`config.mk`:
```
export PLATFORM = asap7
export DESIGN_NAME = ifft_r2_dit_iter
export DESIGN_NICKNAME = d
export VERILOG_FILES = /design/src/rtl/fft_pkg.sv /design/src/rtl/ifft_butterfly.sv /design/src/rtl/ifft_r2_dit_iter.sv
export SDC_FILE = /design/constraint.sdc
export NUM_CORES = 2
export LEC_CHECK = 0
export ABC_AREA = 1
export BUFFER_PORTS_ARGS = -buffer_cell BUFx2_ASAP7_75t_R
export CORE_UTILIZATION = 35
export CORNER = BC
export CTS_CLUSTER_SIZE = 28
export DETAILED_ROUTE_END_ITERATION = 8
export SYNTH_ARGS = -nofsm -noshare
export SYNTH_HDL_FRONTEND = slang
export SYNTH_SLANG_ARGS = --single-unit
```
`constraint.sdc`:
```
# times in ps, capacitances in fF
create_clock -name clk -period 2440 [get_ports clk]
set_input_delay 122 -clock clk [delete_from_list [all_inputs] [get_ports clk]]
set_output_delay 122 -clock clk [all_outputs]
set_load 2 [all_outputs]
```
`src/rtl/fft_pkg.sv`:
```
// Shared types and helpers for the iterative radix-2 IFFT.
package fft_pkg;

  typedef enum logic [1:0] {
    IDLE = 2'd0,
    LOAD = 2'd1,
    CALC = 2'd2,
    DUMP = 2'd3
  } state_t;

  // Twiddles carry a sign bit and one integer bit; the rest are fraction bits.
  localparam int TW_INT_BITS = 2;

  function automatic int unsigned bitrev(input int unsigned x, input int unsigned bits);
    int unsigned r;
    r = 0;
    for (int unsigned b = 0; b < bits; b++) begin
      r = (r << 1) | ((x >> b) & 32'd1);
    end
    return r;
  endfunction

endpackage

```
`src/rtl/ifft_butterfly.sv`:
```
// Combinational radix-2 DIT butterfly: x = a + b*w, y = a - b*w.
// With IFFT_SCALE_EN defined each output is halved; both paths saturate to DATA_WIDTH.
module ifft_butterfly
  import fft_pkg::*;
#(
  parameter int DATA_WIDTH = 20,
  parameter int TW_WIDTH   = 16
) (
  input  logic signed [DATA_WIDTH-1:0] a_r,
  input  logic signed [DATA_WIDTH-1:0] a_i,
  input  logic signed [DATA_WIDTH-1:0] b_r,
  input  logic signed [DATA_WIDTH-1:0] b_i,
  input  logic signed [TW_WIDTH-1:0]   w_r,
  input  logic signed [TW_WIDTH-1:0]   w_i,
  output logic signed [DATA_WIDTH-1:0] x_r,
  output logic signed [DATA_WIDTH-1:0] x_i,
  output logic signed [DATA_WIDTH-1:0] y_r,
  output logic signed [DATA_WIDTH-1:0] y_i
);

  localparam int PW   = DATA_WIDTH + TW_WIDTH + 1;
  localparam int FRAC = TW_WIDTH - TW_INT_BITS;
  localparam logic signed [PW-1:0] MAX_V = {{(PW-DATA_WIDTH+1){1'b0}}, {(DATA_WIDTH-1){1'b1}}};
  localparam logic signed [PW-1:0] MIN_V = ~MAX_V;

  function automatic logic signed [DATA_WIDTH-1:0] sat(input logic signed [PW-1:0] v);
    if (v > MAX_V) return MAX_V[DATA_WIDTH-1:0];
    if (v < MIN_V) return MIN_V[DATA_WIDTH-1:0];
    return v[DATA_WIDTH-1:0];
  endfunction

  logic signed [PW-1:0] ar, ai, br, bi, wr, wi, p_r, p_i, s0_r, s0_i, s1_r, s1_i;

  always_comb begin
    ar   = PW'(a_r);
    ai   = PW'(a_i);
    br   = PW'(b_r);
    bi   = PW'(b_i);
    wr   = PW'(w_r);
    wi   = PW'(w_i);
    p_r  = (br * wr - bi * wi) >>> FRAC;
    p_i  = (br * wi + bi * wr) >>> FRAC;
    s0_r = ar + p_r;
    s0_i = ai + p_i;
    s1_r = ar - p_r;
    s1_i = ai - p_i;
`ifdef IFFT_SCALE_EN
    s0_r = s0_r >>> 1;
    s0_i = s0_i >>> 1;
    s1_r = s1_r >>> 1;
    s1_i = s1_i >>> 1;
`endif
    x_r = sat(s0_r);
    x_i = sat(s0_i);
    y_r = sat(s1_r);
    y_i = sat(s1_i);
  end

endmodule

```
`src/rtl/ifft_r2_dit_iter.sv`:
```
// Iterative in-place radix-2 DIT IFFT, one butterfly per cycle, N = 2**POW points.
// Define IFFT_SCALE_EN for a 1/N scaled result; otherwise write-backs saturate unscaled.
//
// state | meaning
// IDLE  | waiting for valid_in; first sample written on acceptance
// LOAD  | remaining N-1 samples written in bit-reversed order
// CALC  | POW*N/2 butterflies, stage by stage
// DUMP  | memory streamed out in natural order
module ifft_r2_dit_iter
  import fft_pkg::*;
#(
  parameter int DATA_WIDTH = 20,
  parameter int POW        = 4,
  parameter int TW_WIDTH   = 16
) (
  input  logic                         clk,
  input  logic                         rst,
  input  logic                         valid_in,
  input  logic signed [DATA_WIDTH-1:0] sink_r,
  input  logic signed [DATA_WIDTH-1:0] sink_i,
  output logic                         busy,
  output logic                         valid_out,
  output logic signed [DATA_WIDTH-1:0] source_r,
  output logic signed [DATA_WIDTH-1:0] source_i
);

  localparam int N    = 1 << POW;
  localparam int FRAC = TW_WIDTH - TW_INT_BITS;
  localparam int SW   = (POW > 1) ? $clog2(POW) : 1;
  localparam int JW   = POW - 1;
  localparam logic [POW-1:0] ONE = POW'(1);
  localparam real PI_R = 3.141592653589793;

  state_t          state, state_nx;
  logic [POW-1:0]  cnt, load_addr;
  logic [JW-1:0]   bf, k_idx;
  logic [SW-1:0]   stage;
  logic            accept, cnt_last, bf_last;
  logic [POW-1:0]  bf_ext, span_bit, pos, a_idx, b_idx;

  logic signed [DATA_WIDTH-1:0] mem_r [N];
  logic signed [DATA_WIDTH-1:0] mem_i [N];
  logic signed [TW_WIDTH-1:0]   tw_r [N/2];
  logic signed [TW_WIDTH-1:0]   tw_i [N/2];
  logic signed [DATA_WIDTH-1:0] x_r, x_i, y_r, y_i;

  // Conjugate twiddles e^{+j*2*pi*k/N}, rounded to nearest at elaboration.
  for (genvar k = 0; k < N/2; k++) begin : g_tw
    localparam real ANG = 2.0 * PI_R * real'(k) / real'(N);
    localparam real CR  = $cos(ANG) * real'(1 << FRAC);
    localparam real CI  = $sin(ANG) * real'(1 << FRAC);
    localparam int  CRI = (CR < 0.0) ? -$rtoi(0.5 - CR) : $rtoi(CR + 0.5);
    localparam int  CII = (CI < 0.0) ? -$rtoi(0.5 - CI) : $rtoi(CI + 0.5);
    assign tw_r[k] = TW_WIDTH'(CRI);
    assign tw_i[k] = TW_WIDTH'(CII);
  end

  assign accept    = (state == IDLE) && valid_in && !busy;
  assign cnt_last  = (cnt == '1);
  assign bf_last   = (bf == '1) && (stage == SW'(POW - 1));
  assign load_addr = POW'(bitrev(32'(cnt), POW));

  // Butterfly j of a stage: a = group*2*span + (j mod span), b = a + span.
  always_comb begin
    span_bit = ONE << stage;
    bf_ext   = {1'b0, bf};
    pos      = bf_ext & (span_bit - ONE);
    a_idx    = ((bf_ext & ~(span_bit - ONE)) << 1) | pos;
    b_idx    = a_idx | span_bit;
    k_idx    = JW'(pos << (SW'(POW - 1) - stage));
  end

  always_comb begin
    state_nx = state;
    case (state)
      IDLE:    if (accept)   state_nx = LOAD;
      LOAD:    if (cnt_last) state_nx = CALC;
      CALC:    if (bf_last)  state_nx = DUMP;
      DUMP:    if (cnt_last) state_nx = IDLE;
      default: state_nx = IDLE;
    endcase
  end

  ifft_butterfly #(
    .DATA_WIDTH (DATA_WIDTH),
    .TW_WIDTH   (TW_WIDTH)
  ) u_bfly (
    .a_r (mem_r[a_idx]),
    .a_i (mem_i[a_idx]),
    .b_r (mem_r[b_idx]),
    .b_i (mem_i[b_idx]),
    .w_r (tw_r[k_idx]),
    .w_i (tw_i[k_idx]),
    .x_r (x_r),
    .x_i (x_i),
    .y_r (y_r),
    .y_i (y_i)
  );

  always_ff @(posedge clk) begin
    if (rst) begin
      state     <= IDLE;
      cnt       <= '0;
      bf        <= '0;
      stage     <= '0;
      busy      <= 1'b0;
      valid_out <= 1'b0;
      source_r  <= '0;
      source_i  <= '0;
    end else begin
      state <= state_nx;
      // Held through the cycle that presents the last output sample.
      busy      <= (state_nx != IDLE) || (state == DUMP);
      valid_out <= (state == DUMP) && (cnt == '0);
      source_r  <= (state == DUMP) ? mem_r[cnt] : '0;
      source_i  <= (state == DUMP) ? mem_i[cnt] : '0;
      case (state)
        IDLE:       cnt <= accept ? ONE : '0;
        LOAD, DUMP: cnt <= cnt + ONE;
        CALC: begin
          bf <= bf + JW'(1);
          if (bf == '1) stage <= bf_last ? '0 : stage + SW'(1);
        end
        default: ;
      endcase
    end
  end

  always_ff @(posedge clk) begin
    if (accept || (state == LOAD)) begin
      mem_r[load_addr] <= sink_r;
      mem_i[load_addr] <= sink_i;
    end else if (state == CALC) begin
      mem_r[a_idx] <= x_r;
      mem_i[a_idx] <= x_i;
      mem_r[b_idx] <= y_r;
      mem_i[b_idx] <= y_i;
    end
  end

endmodule

```
; ---- After elaboration in Yosys (flattened, before gate mapping)
; Memories as Yosys holds them, arrays and structs flattened. A register that Yosys moved wholly into a read port is not among the register bits.
; Index checks and enable logic that the tools add are counted.
[totals]
reg_bits = 13
output_inout_bits = 42
latch_bits = 0
n_memories = 4
mem_bits_ro = 256
mem_bits_rw = 640
word_cells = 119
inputBits = 43
[mem_list]
columns = memory, depth, width, rd, rd_ports_with_merged_regs, write_ports, line
row1 = mem_i, 16, 20, 3, 1, 2, ifft_r2_dit_iter.sv:42  ; logic signed [DATA_WIDTH-1:0] mem_i [N];
row2 = mem_r, 16, 20, 3, 1, 2, ifft_r2_dit_iter.sv:41  ; logic signed [DATA_WIDTH-1:0] mem_r [N];
row3 = (no name shown), 8, 16, 1, 0, 0, ifft_r2_dit_iter.sv:93  ; .w_i (tw_i[k_idx]),
row4 = (no name shown), 8, 16, 1, 0, 0, ifft_r2_dit_iter.sv:92  ; .w_r (tw_r[k_idx]),
[op_classes]
n_addsub = 11
mux = 51
order_cmp = 9
n_eq_ne = 6
bitwise = 10
multipliers = 4
reduce_logical = 16
div_mod_pow = 0
shifts = 2
[op_table]
columns = cell, count
row1 = 2-to-1 mux 20 bit, 18
row2 = "> comparator 37 x 20 -> 1 bit, second input constant", 4
row3 = "less-than comparator 37 x 20 -> 1 bit, second input constant", 4
row4 = multiplier 20 x 16 -> 36 bit, 4
row5 = 2-to-1 mux 16 bit, 4
row6 = adder 20 x 23 -> 24 bit, 2
row7 = subtractor 20 x 23 -> 24 bit, 2
row8 = OR reduction 20 bit, 2
row9 = adder 36 x 36 -> 37 bit, 1
row10 = subtractor 36 x 36 -> 37 bit, 1
row11 = 2-to-1 mux 1 bit, 20
row12 = 2-to-1 mux 2 bit, 5
row13 = 2-to-1 mux 4 bit, 2
row14 = bitwise OR 4 bit, 2
row15 = one-hot mux 2 bit (4 select lines), 1
row16 = one-hot mux 4 bit (2 select lines), 1
row17 = "== test 2 bit, second input constant", 3
row18 = "adder 4 x 1 -> 4 bit, second input constant", 1
row19 = bitwise AND 3 x 4 -> 4 bit, 1
row20 = "== test 4 bit, second input constant", 1
row21 = ">= comparator 4 bit, second input constant", 1
row22 = logical AND 1 bit, 4
row23 = zero test 4 bit, 1
row24 = NOT 3 -> 4 bit, 1
row25 = 20 further kinds, 23

; ---- Logic depth before layout (Yosys ltp)
[logic_depth]
depth_word = 17
ltp_mapped = 62
depth_no_buf = 52

; ---- Hierarchy
; Synthesis repeated with hierarchy kept, for this count alone.
[hier_totals]
cells_unflattened = 17346
hier_area_um2 = 1799.143
[by_module_without_submodules]
columns = module, seq_area_each_um2, instances, cells_each, area_each_um2
row1 = ifft_r2_dit_iter, 202.079, 1, 9535, 1007.755
row2 = ifft_butterfly, 0.000, 1, 7811, 791.388

; ---- Least setup slack after synthesis
; No wires, ideal clock.
[synth_timing]
path_kind = register to register
from = register stage[1]
to = memory mem_r[10][10]
setup_ps = 11.5
n_path_buf = 10
synth_period_minus_slack_ps = 1236.7
path_stages_with_launch = 59
t_required_ps = 2428.5
arrival_ps = 1225.1
path_slack_ps = 1203.3
cell_sequence = DFFHQNx1 -> BUFx6f -> INVx6 -> NOR2x2 -> INVx1 -> NAND3x1 -> NOR2x1 -> BUFx2 -> BUFx2 -> BUFx2 -> BUFx2 -> BUFx2 -> AO22x1 -> AO221x1 -> AOI22x1 -> AND2x2 -> BUFx2 -> NOR2x1 -> (+23 left out) -> FAx1 -> INVx1 -> OAI21x1 -> AOI21x1 -> OAI21x1 -> NAND2x1 -> AOI21x1 -> AOI21x1 -> OAI21x1 -> XOR2x2 -> NOR2x1 -> AOI21x1 -> BUFx3 -> BUFx3 -> OAI21x1 -> BUFx3 -> AOI21x1 -> OAI21x1
[synth_rtl]
columns = element, line
row1 = start: declaration, ifft_r2_dit_iter.sv:37  ; logic [SW-1:0] stage;
row2 = start signal: assignment, ifft_r2_dit_iter.sv:122  ; if (bf == '1) stage <= bf_last ? '0 : stage + SW'(1);
row3 = end: declaration, ifft_r2_dit_iter.sv:41

==> reports/results.ini <==
[clock_network]
tritoncts_clock_tree=built
cts.reportedPaths.clkPinSlew_ps=14
holdBufCountCts=0
ctsRootBufferMaster=BUFx16f
clock_sinks=693
clock_latency_ps=75
clock_h_tree_levels=2
clock_tree.buffer_depth=3
cts.repair.resized=0
postCtsSetupRepairBufs=0
tritoncts.num_buffers=36

[sta]
timing.fmax_mhz=549
rsz_0062_raised_after_global_routing=false
final_setup_tns_ps=0
fin_skew_ps=10.4
timing_max_transition_violations_final=23
min_period_over_period_pct=74.6
finalCriticalPeriod_ps=1820
timing_worst_slew_pin_value_ps=332
finalHoldViolations=0
finalSetupViolations=0
max_slew_margin_pct=-3.60

[yosys]
synth-seq-cells=693
syn_avg_cell_area_um2=0.109
ys_seq_area_share_pct=14.0
yosys_warnings=1
synthCells=13335
synth.lib_cells_used.distinct=46
netlist_area_mm2=0.00145
mappedNetlistNets=14332

[worst_setup_path]
worst_path_bufs_invs=13
setup.worst_path.start_class=register
end_kind=register
crit_slowest_cell=NOR2x2
critical_path_s_largest_stage_delay_ps=99
arrival_ps=1879
critical-path-top-delay-family=simple AND/OR/NAND/NOR gates
criticalPathCategory=register to register
crit_path_max_fanout=126
data_required_time_at_the_worst_endpoint_ps=2499

[route]
wire_per_inst_um=3.68
detail_route.first_pass.iterations=6
avgViaCountPerCell=8.64
num_vias=116599
post-route-drc-count=0
wirelength_um=49700
antenna_violating_nets_post_route=0
m2Wirelength_um=15600
route.m3.wl_um=25000
drt-initial-drc-count=2556
route.m4.wl_um=7310

[layout]
antenna_cells_inserted=0
final_cell_area_mm2=0.00145
seqCellArea_um2=202
fillers=20493
instances_no_fill=13493
drive_gt1_share_pct=24.9
fin_nets=13753
syn_to_final_growth_pct=0.0496
multi_input_area_mm2=0.00106

[placed_design]
dp.cells=13425
placement.cell_area_mm2=0.00143
port-buffer-count=84
detailedPlacementHpwl_um=34300
finalWeightedCongestion=0.627

[floorplan]
design.die.area_mm2=0.00440
core_area_mm2=0.00411
die-width_um=66.3
die_h_um=66.3
fp-row-count=237
start_util_pct=35.2
top_level_ports=85

[global_route]
grt_pass1_vias=99271
m2_usage_pct=27.8
global_route.usage.total_pct=13.0
grt_first_pass_wirelength_um=68300
grtUsagem3_pct=28.0
grt.overflow.total=0
largest_net_degree_at_the_start_of_global_routing=161
m4_usage_pct=4.64
global_route.peak_usage_layer=M3

[outcome]
run_status=finished, violations left
failed_checks=max-slew violations

[min_path]
hold_path.class=register to register

[power_and_ir_drop]
power_density_cells_mw_per_mm2=1240
static-leakage-power_nw=1080
vdd_drop_max_v=0.00184
design_power_w=0.00180

[run]
cap_violations=0

==> final timing paths <==
kind | from | slack (ps) | cells after the start | to
max | bf[0] | 620 | 49 | mem_i[2][13]
min | mem_r[0][17] | 49 | 3 | mem_r[0][17]
max reg2reg | bf[0] | 620 | 49 | mem_i[2][13]
min reg2reg | mem_r[0][17] | 49 | 3 | mem_r[0][17]
==> metal layers <==
layer / up-vias / share of wire (%)
M5: 34 / 3.4
M6: 4 / 0.097
M2: 66604 / 31
M7: - / 0.028
M1: 39011 / -
M4: 1012 / 15
M3: 9934 / 50
==> Yosys cell counts, drive strengths merged <==
cell / number / area share, %
AND2: 954 / 5.8
AND4: 1 / 0.0070
OAI22: 13 / 0.13
NAND2: 912 / 5.6
OA22: 1 / 0.010
AO31: 2 / 0.032
DFFHQN: 693 / 14
OR3: 1 / 0.0060
BUF: 847 / 4.5
NOR3: 17 / 0.20
OA211: 167 / 1.3
AND3: 92 / 0.56
AOI221: 1 / 0.014
AO21: 1024 / 6.2
NAND3: 49 / 0.55
AOI211: 3 / 0.036
OR4: 5 / 0.035
NOR2: 993 / 6.0
OA21: 922 / 6.5
AO22: 215 / 1.9
MAJ: 27 / 0.24
OR2: 17 / 0.10
OAI21: 809 / 6.5
XOR2: 595 / 6.6
AOI21: 915 / 7.4
FA: 954 / 13
AO221: 144 / 1.4
AND5: 2 / 0.016
XNOR2: 118 / 1.3
INV: 2675 / 8.1
AOI22: 51 / 0.51
AO32: 116 / 0.93
==> logic make-up (layout without fill, tap and decap cells) <==
logic type / Yosys count / in the layout / synth area share (%)
buffers and inverters: 3522 / 2967 / 12.6
AND/OR/NAND/NOR: 3043 / 3043 / 18.9
flip-flops: 693 / 693 / 14.0
AO/OA/AOI/OAI: 4383 / 4383 / 33.0
adder cells (fa/ha/maj): 981 / 981 / 13.7
XOR/XNOR: 713 / 713 / 7.89
==> registers in the layout, summed over array words and instances, names as in the netlist <==
name       count
busy           1
mem_i        320
bf             3
cnt            4
source_r      20
stage          2
valid_out      1
mem_r        320
source_i      20
state          2
==> power breakdown <==
group | internal (W) | switching, W
combinational | 0.000320 | 0.000572
sequential | 0.000489 | 0.0000207
clock | 0.000223 | 0.000173
total | 0.00103 | 0.000766
==> cell type report <==
type	count	share of cell area (%)
inverter	2675	8.11
sequential	693	13.9
multi-input combinational	9120	73.4
clock buffer	49	1.24
tap	713	1.43
clock inverter	13	0.110
timing repair buffer	230	1.72
==> worst reg2reg max path, delay by kind of cell, from the launching register on <==
kind	cells	stage delay (ps)
buffers and inverters	13	494
and+or+nand+nor	14	468
AOI/OAI and AO/OA	11	367
adders and majority gates	8	317
xor gates and xnor gates	3	84
DFF	1	78
==> through the flow <==
step           utilization, %  hold WS [ps]  worst slack [ps]
2_1_floorplan               -          47.3              1203
5_1_grt                  35.2          51.6               585
6_report                 35.2          49.5               620
3_3_place_gp             34.6          48.7               686
4_1_cts                  35.2          49.6               675
3_5_place_dp             34.7          49.0               677
==> layout by cell type (no fill, tap or decap), types with 33 or more instances in the layout <==
master and count:
INVx1 2651, AO21x1 1024, NOR2x1 975, FAx1 954, AND2x2 951, OA21x2 922, AOI21x1 915, NAND2x1 893
OAI21x1 809, DFFHQNx1 690, XOR2x2 595, AO22x1 215, OA211x2 167, AO221x1 144, XNOR2x2 118, AO32x1 116
BUFx3 106, BUFx2 85, AND3x1 78, AOI22x1 51, NAND3x1 48, BUFx24 33
(Power assumes the default switching activity.)
